===== config.mk =====
export PLATFORM = asap7
export DESIGN_NAME = mp_serial_adder16
export DESIGN_NICKNAME = d
export VERILOG_FILES = /design/src/rtl/mp_adder_pkg.sv /design/src/rtl/mp_serial_adder16_core.sv /design/src/rtl/mp_serial_adder16.sv
export SDC_FILE = /design/constraint.sdc
export NUM_CORES = 1
export LEC_CHECK = 0
export BUFFER_PORTS_ARGS = -buffer_cell BUFx3_ASAP7_75t_R
export CAP_MARGIN = 20
export CORE_MARGIN = 1
export CORE_UTILIZATION = 49
export CORNER = BC
export CTS_CLUSTER_SIZE = 30
export DETAILED_ROUTE_END_ITERATION = 12
export PLACE_DENSITY_LB_ADDON = 0.08
export SYNTH_ARGS = -nofsm -noshare
export SYNTH_HDL_FRONTEND = slang
export SYNTH_SLANG_ARGS = --single-unit

===== constraint.sdc =====
# times in ps, capacitances in fF
create_clock -name clk -period 270 [get_ports clk]
set_clock_uncertainty 20 [all_clocks]
set_input_delay 54 -clock clk [delete_from_list [all_inputs] [get_ports clk]]
set_output_delay 54 -clock clk [all_outputs]
set_load 1 [all_outputs]

===== src/rtl/mp_adder_pkg.sv =====
// Shared types and constants for the multi-precision serial adder.
package mp_adder_pkg;

  localparam int N_W       = 16;
  localparam int IDX_W_DEF = 8;

  // Running group terms start as the identity of the G/P combine operator.
  localparam logic G_ACC_RST = 1'b0;
  localparam logic P_ACC_RST = 1'b1;

  typedef enum logic {
    IDLE = 1'b0,
    BUSY = 1'b1
  } state_t;

endpackage


===== src/rtl/mp_serial_adder16_core.sv =====
// a1csah16bits: 16-bit carry-select adder built from 4-bit blocks, with group
// generate/propagate outputs that ignore cin.
module a1csah16bits (
  input  logic [15:0] a,
  input  logic [15:0] b,
  input  logic        cin,
  output logic [15:0] s,
  output logic        cout,
  output logic        gen,
  output logic        prop
);

  localparam int BLK = 4;
  localparam int NB  = 16 / BLK;

  logic [4:0]    sum0 [NB];
  logic [4:0]    sum1 [NB];
  logic [NB-1:0] blk_p;

  // Each block precomputes both carry-in cases; only the select mux ripples.
  for (genvar i = 0; i < NB; i++) begin : g_blk
    assign sum0[i]  = {1'b0, a[i*BLK +: BLK]} + {1'b0, b[i*BLK +: BLK]};
    assign sum1[i]  = sum0[i] + 5'd1;
    assign blk_p[i] = &(a[i*BLK +: BLK] ^ b[i*BLK +: BLK]);
  end

  always_comb begin
    logic c;
    logic g;
    logic p;
    s = '0;
    c = cin;
    g = 1'b0;
    p = 1'b1;
    for (int i = 0; i < NB; i++) begin
      s[i*BLK +: BLK] = c ? sum1[i][BLK-1:0] : sum0[i][BLK-1:0];
      c = c ? sum1[i][BLK] : sum0[i][BLK];
      g = sum0[i][BLK] | (blk_p[i] & g);
      p = blk_p[i] & p;
    end
    cout = c;
    gen  = g;
    prop = p;
  end

endmodule


===== src/rtl/mp_serial_adder16.sv =====
// Multi-precision serial adder: one 16-bit word per cycle, LS word first.
// Optional subtract mode is enabled with the MP_SERIAL_ADDER16_SUB_EN macro.
module mp_serial_adder16
  import mp_adder_pkg::*;
#(
  parameter int n     = N_W,
  parameter int IDX_W = IDX_W_DEF
) (
  input  logic             clk,
  input  logic             rst,
  input  logic             in_valid,
  output logic             in_ready,
  input  logic [n-1:0]     in_a,
  input  logic [n-1:0]     in_b,
  input  logic             in_cin,
  input  logic             in_last,
`ifdef MP_SERIAL_ADDER16_SUB_EN
  input  logic             in_sub,
`endif
  output logic             out_valid,
  input  logic             out_ready,
  output logic [n-1:0]     out_s,
  output logic [IDX_W-1:0] out_idx,
  output logic             out_last,
  output logic             out_cout,
  output logic             out_gen,
  output logic             out_prop
);

  // Handshake: a word moves on a port when valid & ready are both high at a
  // rising edge; valid never depends on ready, and in_ready is the single
  // output stage being empty or draining this cycle.

  state_t state, state_d;
  logic   carry_q, g_acc, p_acc;
  logic   accept, first, sub_now;

  logic [n-1:0]     core_b, core_s;
  logic             core_cin, core_cout, core_gen, core_prop;
  logic             g_next, p_next;
  logic [IDX_W-1:0] idx_next;

  assign in_ready = !out_valid | out_ready;
  assign accept   = in_valid & in_ready;
  assign first    = (state == IDLE);

`ifdef MP_SERIAL_ADDER16_SUB_EN
  logic sub_q;
  assign sub_now = first ? in_sub : sub_q;

  always_ff @(posedge clk) begin
    if (rst) begin
      sub_q <= 1'b0;
    end else if (accept && first) begin
      sub_q <= in_sub;
    end
  end
`else
  assign sub_now = 1'b0;
`endif

  // Subtraction is A + ~B + 1, so word 0 forces the carry-in high.
  assign core_b   = sub_now ? ~in_b : in_b;
  assign core_cin = first ? (sub_now | in_cin) : carry_q;

  a1csah16bits u_core (
    .a    (in_a),
    .b    (core_b),
    .cin  (core_cin),
    .s    (core_s),
    .cout (core_cout),
    .gen  (core_gen),
    .prop (core_prop)
  );

  assign g_next   = core_gen | (core_prop & (first ? G_ACC_RST : g_acc));
  assign p_next   = core_prop & (first ? P_ACC_RST : p_acc);
  assign idx_next = first ? '0 : out_idx + IDX_W'(1);

  always_comb begin
    state_d = state;
    if (accept) begin
      state_d = in_last ? IDLE : BUSY;
    end
  end

  always_ff @(posedge clk) begin
    if (rst) begin
      state <= IDLE;
    end else begin
      state <= state_d;
    end
  end

  always_ff @(posedge clk) begin
    if (rst) begin
      carry_q   <= 1'b0;
      g_acc     <= G_ACC_RST;
      p_acc     <= P_ACC_RST;
      out_valid <= 1'b0;
      out_s     <= '0;
      out_idx   <= '0;
      out_last  <= 1'b0;
      out_cout  <= 1'b0;
      out_gen   <= 1'b0;
      out_prop  <= 1'b0;
    end else if (accept) begin
      carry_q   <= core_cout;
      g_acc     <= g_next;
      p_acc     <= p_next;
      out_valid <= 1'b1;
      out_s     <= core_s;
      out_idx   <= idx_next;
      out_last  <= in_last;
      out_cout  <= core_cout;
      out_gen   <= g_next;
      out_prop  <= p_next;
    end else if (out_ready) begin
      out_valid <= 1'b0;
    end
  end

endmodule

==> impl_metrics.sql, run 1 <==
INSERT INTO impl_metrics (metric_group, metric, value, unit) VALUES
('setup_path', 'endpoint_kind', 'flop', ''),
('die', 'boundaryPins', '68', ''),
('synthesis', 'number_of_distinct_standard_cells_referenced_by_the_synthesized_netlist', '33', ''),
('synthesis', 'synth_sequential_area_ratio', '28.0', '%'),
('pwr', 'comb_power_share', '39.8', '%'),
('routing', 'routed_via_count_divided_by_cell_count', '5.80', ''),
('synthesis', 'synthesis.instances', '257', ''),
('global_route', 'grt_util_m4', '3.28', '%'),
('routing', 'wl_m2', '210', 'µm'),
('synthesis', 'synth.area.top_cells', 'DFFHQNx1, XOR2x2, INVx1, OA211x2, FAx1', ''),
('global_route', 'grt_use_m3', '13.7', '%'),
('synthesis', 'synth_top_cell_area_share', '28.0', '%'),
('place', 'port-buffer-count', '67', ''),
('routing', 'route.detailed.wl_per_inst', '1.38', 'µm'),
('sta', 'grt_setup_unrepaired', 'no', ''),
('synthesis', 'post-synth-top-count-cell', 'INVx1', ''),
('routing', 'wl_m4', '62', 'µm'),
('global_route', 'gr-max-usage-layer', 'M2', ''),
('routing', 'detail_route.iter0.violations', '47', ''),
('sta', 'period_needed', '256', 'ps'),
('routing', 'drt_first_pass_iters', '3', ''),
('routing', 'ant_nets', '0', ''),
('finish', 'diodes', '0', ''),
('pwr', 'cellInternalPower', '378', 'µW'),
('setup_path', 'crit_start', 'in_a[0]', ''),
('die', 'die_area', '102', 'µm²'),
('cts', 'insertion_delay', '38', 'ps'),
('synthesis', 'synth-warning-count', '1', ''),
('die', 'floorplan.initialDensity', '51.2', '%'),
('cts', 'cts-root-to-sink-buffers', '2', ''),
('routing', 'dr_wl_m3', '250', 'µm'),
('finish', 'finish.utilization', '66.9', '%'),
('run_status', 'run_status', 'complete, no violations', ''),
('synthesis', 'synth.net_count', '303', ''),
('sta', 'maxSlewViolCount', '0', ''),
('synthesis', 'synth_flop_cell', 'DFFHQNx1', ''),
('setup_path', 'worstSetupPathType', 'input pin to flop', ''),
('setup_path', 'worst_path_largest_cell_delay', '38', 'ps'),
('setup_path', 'timing.rr.start', 'state', ''),
('setup_path', 'timing.rr.end', 'out_s[10]', ''),
('sta', 'final.period_utilization', '94.9', '%'),
('place', 'placed_cells_incl_taps', '397', ''),
('sta', 'timing.final.hold_violations', '0', ''),
('run', 'cap_violations', '0', ''),
('sta', 'relSlewSlack', '77.3', '%'),
('global_route', 'gr-usage-m2', '14.3', '%'),
('setup_path', 'worstPathMaxFanout', '4', ''),
('setup_path', 'timing.critical_path.slowest_stage_cell', 'FAx1', ''),
('finish', 'nFillCells', '368', ''),
('global_route', 'grt_use_total', '7.04', '%'),
('pwr', 'vdd.ir_drop.worst', '3180', 'µV'),
('cts', 'cts_repair_resize_count', '0', ''),
('cts', 'clock_buffers_created_by_tritoncts', '5', ''),
('hold_path', 'timing.hold.worst.class', 'input pin to flop', ''),
('cts', 'ctsHoldBuffers', '0', ''),
('synthesis', 'synthesized_area_divided_by_synthesized_cell_count', '0.126', 'µm²'),
('routing', 'drc', '0', ''),
('cts', 'path_clk_slew', '22', 'ps'),
('setup_path', 'reg2reg_depth', '8', ''),
('sta', 'timing.final.setup_violations', '0', ''),
('die', 'core.rowCount', '29', ''),
('synthesis', 'synthDominantAreaCellType', 'DFFHQNx1', ''),
('finish', 'fin_nets', '392', ''),
('finish', 'finish.cell_count_without_fillers', '405', ''),
('setup_path', 'worst_ep_required', '276', 'ps'),
('global_route', 'via_count_of_the_first_global_routing_pass', '2363', ''),
('die', 'core_area', '63.0', 'µm²'),
('setup_path', 'data_arrival_critical_path', '263', 'ps'),
('synthesis', 'netlist_top_cells_count', 'INVx1, DFFHQNx1, XOR2x2', ''),
('place', 'gp_routability_congestion', '0.548', ''),
('routing', 'routed_wirelength', '559', 'µm');
[layout by cell type (no fill, tap or decap), types with 6 or more instances in the layout]
| master | n |
|---|---|
| NOR2x1 | 6 |
| AND2x2 | 13 |
| OR2x2 | 8 |
| DFFHQNx1 | 31 |
| AND3x1 | 13 |
| NAND2x1 | 13 |
| FAx1 | 8 |
| XNOR2x2 | 10 |
| BUFx3 | 92 |
| INVx1 | 45 |
| XOR2x2 | 21 |
| OR3x1 | 8 |
| OA211x2 | 15 |
| AO21x1 | 12 |
[per-layer routing]
layer | share of wire (%) | vias up
M6 | 0 | 0
M2 | 38 | 1202
M4 | 11 | 34
M5 | 6.1 | 0
M3 | 45 | 117
M1 | - | 998
M7 | 0 | -
[layout make-up]
cell class,count,area [µm²],area share [%]
Timing Repair Buffer,92,8.05,19.1
Clock inverter,1,0.0729,0.173
Inverter,47,2.10,4.98
Clock buffer,7,0.714,1.70
Sequential cell,31,9.04,21.5
Multi-Input combinational cell,169,20.5,48.6
Tap cell,58,1.69,4.01
[power by group through the flow]
stage	Sequential, mW	Clock [mW]	Combinational (mW)
finish	0.199	0.123	0.213
global route	0.200	0.130	0.223
CTS	0.200	0.125	0.215
detailed placement	0.206	0	0.215
global placement	0.206	0	0.214
floorplan	0.205	0	0.146
[worst min path at each step]
stage / startpoint / to
floorplan: out_s[10] / out_s[10]
global placement: out_s[10] / out_s[10]
detailed placement: out_s[6] / out_s[6]
CTS: in_valid / out_valid
global route: in_valid / out_valid
finish: in_valid / out_valid
[critical path: cells and delay by family]
kind | cells | cell delay [ps]
and+or+nand+nor | 3 | 55
AOI/OAI and AO/OA | 3 | 58
xor gates and xnor gates | 1 | 28
buffers and inverters | 2 | 27
adders and majority gates | 1 | 38
[registers in the layout (all words and copies together), names as in the netlist]
signal / count
out_s: 16
out_idx: 8
carry_q: 1
g_acc: 1
out_last: 1
out_prop: 1
out_valid: 1
p_acc: 1
state: 1
[per-stage QoR]
stage	setup TNS [ps]	hold WS [ps]	setup slack, ps	instance area (µm²)
after floorplan	-32.3	21.8	-8.57	32.4
after global placement	-228	23.9	-26.8	41.3
after detailed placement	-268	23.5	-30.7	41.3
after CTS	0	8.41	14.1	42.1
after global routing	0	8.31	6.49	42.1
final	0	9.19	13.9	42.1
[cell families after synthesis]
family	share of synthesized area, %
AO/OA/AOI/OAI	19.7
adder cells (fa/ha/maj)	6.69
buffers and inverters	8.90
XOR/XNOR	15.4
flip-flops	28.0
AND/OR/NAND/NOR	21.2
(Power assumes the default switching activity.)
==> inputs of run 2 (changes only) <==
--- a/config.mk
+++ b/config.mk
@@ -5,6 +5,7 @@
 export SDC_FILE = /design/constraint.sdc
 export NUM_CORES = 1
 export LEC_CHECK = 0
+export ABC_AREA = 1
 export BUFFER_PORTS_ARGS = -buffer_cell BUFx3_ASAP7_75t_R
 export CAP_MARGIN = 20
 export CORE_MARGIN = 1
==> run 2 against run 1 <==
Net effect: via count is 9.2% higher; critical path depth is 4 higher; core utilization is 0.65 points lower; die area is 6.7% higher; highest routed layer unchanged; worst setup slack better by 3.0 ps; area after synthesis is 8.3% higher; first-iteration DRC count is 40% lower; hold slack worse by 1.9 ps; cell area is 6.6% higher; sequential share of layout area is 1.3 points lower.
==> impl_metrics.sql, run 2 <==
INSERT INTO impl_metrics (metric_group, metric, value, unit) VALUES
('finish', 'nFillCells', '448', ''),
('sta', 'maxSlewViolCount', '0', ''),
('finish', 'fraction_of_layout_cells_with_a_size_suffix_above_1', '45.5', '%'),
('synthesis', 'synthesized_area_divided_by_synthesized_cell_count', '0.116', 'µm²'),
('finish', 'largest_reg_flops', '16', ''),
('sta', 'relSlewSlack', '74.1', '%'),
('routing', 'detail_route.iter0.violations', '28', ''),
('global_route', 'grt_first_pass_wirelength', '1060', 'µm'),
('pwr', 'cellInternalPower', '378', 'µW'),
('sta', 'maxClockFrequency', '3950', 'MHz'),
('routing', 'routed_wirelength', '611', 'µm'),
('setup_path', 'timing.rr.end', 'out_s[9]', ''),
('setup_path', 'critical_path.cell_chain', 'BUFx3 -> AND2x4 -> INVx4 -> FAx1 -> INVx1 -> NOR3x1 -> NAND2x2 -> AOI21x1 -> OAI21x1 -> AOI21x1 -> BUFx6f -> NOR3x1 -> OAI21x1 -> AOI21x1', ''),
('setup_path', 'data_arrival_critical_path', '261', 'ps'),
('setup_path', 'timing.critical_path.slowest_stage_cell', 'FAx1', ''),
('finish', 'most_common_cell_after_layout_fill_and_taps_aside', 'BUFx3', ''),
('setup_path', 'timing.rr.start', 'state', ''),
('setup_path', 'start_kind', 'input pin', ''),
('hold_path', 'timing.hold.worst.class', 'input pin to flop', ''),
('sta', 'timing.final.setup_violations', '0', ''),
('setup_path', 'endpoint_kind', 'flop', ''),
('setup_path', 'crit_family', 'compound AO/OA/AOI/OAI gates', ''),
('sta', 'grt_setup_unrepaired', 'no', ''),
('synthesis', 'synthDominantAreaCellType', 'DFFHQNx1', ''),
('finish', 'finish.cell_count_without_fillers', '451', ''),
('routing', 'drc', '0', ''),
('synthesis', 'synthArstFlopShare', '0', '%'),
('place', 'placedInstanceArea', '44.1', 'µm²'),
('finish', 'top_register', 'out_s', ''),
('die', 'core_area', '67.8', 'µm²'),
('cts', 'htree_num_levels', '2', ''),
('pwr', 'p_seq_share', '35.1', '%'),
('synthesis', 'yosys_register_bits', '31', ''),
('finish', 'finish.utilization', '66.2', '%'),
('sta', 'final.period_utilization', '93.8', '%'),
('die', 'chipWidth', '10.4', 'µm'),
('hold_path', 'worst_hold_path_cell_count', '2', ''),
('cts', 'clock_buffers_created_by_tritoncts', '5', ''),
('cts', 'cts_sinks', '31', ''),
('finish', 'reg.largest.list', 'out_s x16, out_idx x8', ''),
('setup_path', 'reg2reg_depth', '12', ''),
('global_route', 'grt_max_degree', '18', ''),
('finish', 'final_design_area_no_fill', '44.9', 'µm²'),
('routing', 'routed_via_count_divided_by_cell_count', '5.69', ''),
('synthesis', 'synth_flop_cell', 'DFFHQNx1', ''),
('global_route', 'grt_use_total', '7.26', '%'),
('setup_path', 'worstSetupPathType', 'input pin to flop', ''),
('setup_path', 'worst_ep_required', '278', 'ps'),
('setup_path', 'r2r_slack', '39', 'ps'),
('die', 'core.rowCount', '30', ''),
('routing', 'route.detailed.wl_per_inst', '1.35', 'µm'),
('run', 'cap_violations', '0', ''),
('cts', 'post-cts-setup-buffer-count', '0', ''),
('global_route', 'overflow', '0', ''),
('synthesis', 'synthesis.instances', '301', ''),
('global_route', 'via_count_of_the_first_global_routing_pass', '2567', ''),
('place', 'placed_cells_incl_taps', '443', ''),
('hold_path', 'min_delay_worst_endpoint', 'out_s[13]', ''),
('cts', 'path_clk_slew', '23', 'ps'),
('routing', 'drt_first_pass_iters', '3', ''),
('cts', 'cts_root_buf', 'BUFx2', ''),
('die', 'floorplan.initialDensity', '51.5', '%'),
('finish', 'fin_nets', '436', ''),
('synthesis', 'synth.net_count', '347', ''),
('cts', 'cts-root-to-sink-buffers', '2', ''),
('setup_path', 'crit_start', 'in_b[0]', ''),
('pwr', 'comb_power_share', '42.6', '%'),
('setup_path', 'worstPathMaxFanout', '3', ''),
('die', 'die_area', '109', 'µm²'),
('place', 'gp_routability_congestion', '0.513', ''),
('sta', 'period_needed', '253', 'ps'),
('synthesis', 'synthesis.area', '34.9', 'µm²'),
('sta', 'timing.final.ws_setup', '16.9', 'ps'),
('finish', 'diodes', '0', ''),
('die', 'boundaryPins', '68', ''),
('die', 'die_height', '10.4', 'µm'),
('run_status', 'run_status', 'complete, no violations', ''),
('place', 'dpl.hpwl', '535', 'µm'),
('pwr', 'leakage', '30.0', 'nW'),
('pwr', 'p_switching', '178', 'µW'),
('place', 'port-buffer-count', '67', ''),
('setup_path', 'worst_path_largest_cell_delay', '42', 'ps'),
('finish', 'register_area', '9.04', 'µm²'),
('hold_path', 'worst_hold_startpoint', 'rst', ''),
('synthesis', 'synth_sequential_area_ratio', '25.9', '%'),
('place', 'preCtsSetupSlack', '-26.4', 'ps'),
('routing', 'vias', '2567', ''),
('finish', 'multi_input_area', '22.5', 'µm²'),
('synthesis', 'synth-warning-count', '1', ''),
('pwr', 'areal_power_density_over_the_cells', '12400', 'nW/µm²'),
('pwr', 'switching_share', '32.0', '%'),
('routing', 'ant_nets', '0', ''),
('synthesis', 'synth_top_cell_area_share', '25.9', '%'),
('pwr', 'vdd.ir_drop.worst', '2910', 'µV'),
('pwr', 'power_frac_clock', '22.3', '%'),
('setup_path', 'cp.buffers_inverters', '4', ''),
('cts', 'insertion_delay', '37', 'ps'),
('cts', 'cts_repair_resize_count', '0', ''),
('pwr', 'p_total', '555', 'µW'),
('sta', 'timing.final.hold_violations', '0', ''),
('finish', 'commonest_cells_after_routing_fill_and_taps_aside', 'BUFx3, INVx1, DFFHQNx1, NAND2x1, OA21x2', ''),
('sta', 'transition_time_at_the_pin_with_the_least_slew_margin', '82.9', 'ps'),
('cts', 'ctsHoldBuffers', '0', ''),
('cts', 'tritoncts', 'built', ''),
('setup_path', 'timing.critical_path.mode_cell', 'AOI21x1', ''),
('synthesis', 'post-synth-top-count-cell', 'INVx1', ''),
('synthesis', 'netlist_top_cells_count', 'INVx1, DFFHQNx1, NAND2x1, OA21x2, XOR2x2', ''),
('finish', 'flow.area_growth_from_synthesis', '28.5', '%'),
('synthesis', 'number_of_distinct_standard_cells_referenced_by_the_synthesized_netlist', '25', ''),
('synthesis', 'synth.area.top_cells', 'DFFHQNx1, XOR2x2, OA21x2, INVx1, NAND2x1', '');
-- run 2: cell types whose count changed in the layout (fill, tap and decap cells not counted), sizes merged, moves of 5 or more --
cell / before / now
NAND2: 14 / 31
AOI21: 4 / 19
OR3: 9 / 0
OA21: 5 / 30
OA211: 15 / 2
XNOR2: 10 / 5
NOR2: 6 / 18
INV: 48 / 66
AND2: 14 / 9
-- run 2: worst max path at each step --
stage                           end  slack (ps)  depth (start not counted)
final                     out_s[13]          17                         14
after global routing      out_s[15]           9                         14
after CTS                 out_s[13]          16                         14
after detailed placement  out_s[13]         -26                         14
after global placement    out_s[14]         -22                         15
after floorplan           out_s[10]         -12                         13
-- run 2: layout make-up --
class                           instances  area share, %
Multi-Input combinational cell        198           50.2
Sequential cell                        31           20.1
Timing Repair Buffer                   89           17.5
Inverter                               65           6.56
Tap cell                               60           3.90
Clock buffer                            7           1.59
Clock inverter                          1          0.162
-- run 2: worst reg2reg max path, delay by kind of cell (launching register included) --
family / cells / stage delay, ps
and+or+nand+nor: 6 / 89
buffers and inverters: 2 / 26
AOI/OAI and AO/OA: 4 / 42
DFF: 1 / 46
-- run 2: power by group through the flow --
stage          sequential (mW)  clock (mW)  combinational [mW]
6_report                 0.195       0.124               0.236
3_3_place_gp             0.202           0               0.236
4_1_cts                  0.195       0.125               0.238
3_5_place_dp             0.202           0               0.238
5_1_grt                  0.196       0.130               0.247
2_1_floorplan            0.201           0               0.170
-- run 2: kinds of logic (layout without fill, tap and decap cells) --
kind of cell / count (synthesis) / after routing / share of synthesized area, %
buffers and inverters: 72 / 162 / 9.80
flip-flops: 31 / 31 / 25.9
AND/OR/NAND/NOR: 83 / 83 / 22.5
adder cells (fa/ha/maj): 11 / 11 / 5.80
AO/OA/AOI/OAI: 75 / 75 / 22.5
XOR/XNOR: 29 / 29 / 13.5
-- run 2: metal layers --
metal	vias up	routed length, µm	GRT usage, %
M1	1096	-	-
M2	1342	237	15.7
M3	93	291	14.1
M4	36	47	2.53
M5	0	34	3.25
M6	0	0	0
M7	-	0	0
-- run 2: stage by stage --
step                hold slack (ps)  setup TNS, ps
floorplan                      22.5          -75.1
global placement               23.6           -245
detailed placement             23.9           -293
CTS                            6.87              0
global route                   6.19              0
finish                         7.24              0
==> inputs of run 3 (changes only) <==
==> constraint.sdc (replaced) <==
# times in ps, capacitances in fF
create_clock -name clk -period 220 [get_ports clk]
set_clock_uncertainty 20 [all_clocks]
set_input_delay 44 -clock clk [delete_from_list [all_inputs] [get_ports clk]]
set_output_delay 44 -clock clk [all_outputs]
set_load 1 [all_outputs]
==> run 3 against run 2 <==
Net effect: the run now ends with negative setup slack unresolved; worst setup slack worse by 37 ps; wire length rose by 3.3%; flip-flop and latch count is the same; first-iteration DRC count up 43%; core utilization is 6.2 points higher; cell area rose by 9.3%; combinational power rose by 39%; critical path type unchanged; highest routed layer unchanged.
==> impl_metrics.sql, run 3 (synthesis results as in run 2) <==
INSERT INTO impl_metrics (metric_group, metric, value, unit) VALUES
('die', 'die_height', '10.4', 'µm'),
('sta', 'timing.final.hold_violations', '0', ''),
('global_route', 'grt_use_total', '7.57', '%'),
('setup_path', 'data_arrival_critical_path', '248', 'ps'),
('setup_path', 'crit_start', 'in_b[0]', ''),
('setup_path', 'endpoint_kind', 'flop', ''),
('finish', 'largest_reg_flops', '16', ''),
('place', 'port-buffer-count', '67', ''),
('routing', 'route.detailed.wl_per_inst', '1.27', 'µm'),
('cts', 'htree_num_levels', '2', ''),
('global_route', 'via_count_of_the_first_global_routing_pass', '2811', ''),
('die', 'core.rowCount', '30', ''),
('die', 'chipWidth', '10.4', 'µm'),
('setup_path', 'worst_ep_required', '227', 'ps'),
('die', 'floorplan.initialDensity', '51.5', '%'),
('run_status', 'run_status', 'finished with violations', ''),
('setup_path', 'reg2reg_depth', '10', ''),
('sta', 'maxSlewViolCount', '0', ''),
('run', 'cap_violations', '0', ''),
('cts', 'path_clk_slew', '21', 'ps'),
('setup_path', 'critPathCapture', 'out_s[12]', ''),
('setup_path', 'r2r_slack', '-7', 'ps'),
('global_route', 'grt_max_degree', '17', ''),
('cts', 'insertion_delay', '37', 'ps'),
('finish', 'fin_nets', '482', ''),
('place', 'dpl.hpwl', '560', 'µm'),
('hold_path', 'timing.hold.worst.class', 'input pin to flop', ''),
('routing', 'ant_nets', '0', ''),
('routing', 'drc', '0', ''),
('routing', 'vias', '2733', ''),
('die', 'die_area', '109', 'µm²'),
('finish', 'fraction_of_layout_cells_with_a_size_suffix_above_1', '51.3', '%'),
('pwr', 'areal_power_density_over_the_cells', '14200', 'nW/µm²'),
('sta', 'maxClockFrequency', '4160', 'MHz'),
('finish', 'register_area', '9.04', 'µm²'),
('setup_path', 'crit_family', 'compound AO/OA/AOI/OAI gates', ''),
('routing', 'detail_route.iter0.violations', '40', ''),
('routing', 'dr_wl_m3', '299', 'µm'),
('sta', 'final.period_utilization', '109', '%'),
('run_status', 'violated_checks', 'negative setup slack', ''),
('routing', 'routed_via_count_divided_by_cell_count', '5.50', ''),
('cts', 'cts_sinks', '31', ''),
('setup_path', 'critical_path.cell_chain', 'BUFx6f -> AND2x4 -> INVx4 -> FAx1 -> INVx1 -> NOR3x1 -> NAND2x2 -> AOI21x1 -> OAI21x1 -> AOI21x1 -> NOR2x2 -> XOR2x1 -> AOI21x1', ''),
('setup_path', 'cp.buffers_inverters', '3', ''),
('finish', 'commonest_cells_after_routing_fill_and_taps_aside', 'BUFx3, INVx1, DFFHQNx1, NAND2x1, OA21x2', ''),
('setup_path', 'worstPathMaxFanout', '4', ''),
('setup_path', 'worst_path_largest_cell_delay', '38', 'ps'),
('routing', 'drt_first_pass_iters', '3', ''),
('finish', 'finish.utilization', '72.4', '%'),
('pwr', 'vdd.ir_drop.worst', '3920', 'µV'),
('sta', 'grt_setup_unrepaired', 'yes', ''),
('setup_path', 'start_kind', 'input pin', ''),
('cts', 'tritoncts', 'built', ''),
('finish', 'flow.area_growth_from_synthesis', '40.5', '%'),
('finish', 'reg.largest.list', 'out_s x16, out_idx x8', ''),
('cts', 'cts_root_buf', 'BUFx2', ''),
('die', 'boundaryPins', '68', ''),
('sta', 'transition_time_at_the_pin_with_the_least_slew_margin', '49.1', 'ps'),
('setup_path', 'timing.critical_path.slowest_stage_cell', 'FAx1', ''),
('finish', 'top_register', 'out_s', ''),
('setup_path', 'timing.critical_path.mode_cell', 'AOI21x1', ''),
('finish', 'nFillCells', '396', ''),
('die', 'core_area', '67.8', 'µm²'),
('setup_path', 'timing.rr.end', 'out_s[12]', ''),
('routing', 'wl_m4', '59', 'µm'),
('sta', 'timing.final.setup_violations', '13', ''),
('routing', 'wl_m2', '239', 'µm'),
('setup_path', 'worstSetupPathType', 'input pin to flop', ''),
('finish', 'multi_input_area', '22.5', 'µm²'),
('finish', 'diodes', '0', ''),
('cts', 'clock_buffers_created_by_tritoncts', '5', ''),
('setup_path', 'timing.rr.start', 'state', ''),
('global_route', 'grt_first_pass_wirelength', '1100', 'µm'),
('hold_path', 'worst_hold_path_cell_count', '3', ''),
('sta', 'period_needed', '240', 'ps'),
('setup_path', 'worst-path-stages', '13', ''),
('place', 'preCtsSetupSlack', '-68.7', 'ps'),
('pwr', 'leakage', '33.5', 'nW'),
('place', 'gp_routability_congestion', '0.561', ''),
('finish', 'most_common_cell_after_layout_fill_and_taps_aside', 'BUFx3', ''),
('pwr', 'p_total', '699', 'µW'),
('sta', 'relSlewSlack', '84.7', '%'),
('routing', 'routed_wirelength', '631', 'µm'),
('cts', 'cts-root-to-sink-buffers', '2', ''),
('global_route', 'overflow', '0', ''),
('sta', 'timing.final.ws_setup', '-20.4', 'ps');
run 3: cell types whose count changed in the layout (fill, tap and decap cells not counted):
cell	previous run	this run
INVx3	2	1
BUFx4f	1	2
BUFx2	5	7
BUFx6f	1	6
BUFx12	1	0
BUFx3	88	128
run 3: cell type report:
cell class                      instances  share of cell area (%)
Sequential cell                        31                    18.4
Timing Repair Buffer                  135                    24.7
Clock buffer                            8                    1.37
Inverter                               65                    6.00
Tap cell                               60                    3.56
Multi-Input combinational cell        198                    45.9
run 3: worst min-delay path by stage:
stage | start | endpoint | slack, ps
after floorplan | out_idx[3] | out_idx[3] | 22
after global placement | out_idx[6] | out_idx[6] | 23
after detailed placement | out_idx[6] | out_idx[6] | 24
after CTS | in_last | out_last | 2
after global routing | in_last | out_last | 2
final | in_last | out_last | 3
run 3: worst register-to-register path, stage delays in order, from the launching register on:
cell and delay [ps]:
DFFHQNx1 46, AND2x2 18, NOR2x1 11, NOR3x1 18, NAND2x2 10, AOI21x1 17
OAI21x1 9, AOI21x1 24, NOR2x2 16, XOR2x1 21, AOI21x1 9
run 3: repair_timing:
action                                  in CTS  in global routing
hold endpoints to repair                     6                  0
setup buffers                                1                  0
hold buffers                                 1                  0
resized for setup                            4                  0
pin swaps                                   20                  4
endpoints found under the setup margin      13                 13
run 3: report_power, final:
part	total, mW	switching (mW)	internal, mW
Combinational	0.328	0.140	0.188
Sequential	0.240	0.00719	0.232
Clock	0.131	0.0734	0.0581
run 3: metrics by stage:
step	TNS (ps)	cell area, µm²	hold slack [ps]	instances
after global placement	-870	48.1	23.5	487
after global routing	-297	49.1	1.96	497
after detailed placement	-929	48.1	24.1	487
final	-202	49.1	2.54	497
after CTS	-214	49.1	1.64	497
after floorplan	-604	35.0	22.5	301
run 3: layer usage:
layer  track usage [%]  vias to the layer above  share of wire [%]
M7                   0                        -                  0
M6                   0                        0                  0
M5                3.25                        0                5.1
M4                3.27                       31                9.4
M3                15.2                      100                 47
M2                15.3                     1418                 38
M1                   -                     1184                  -
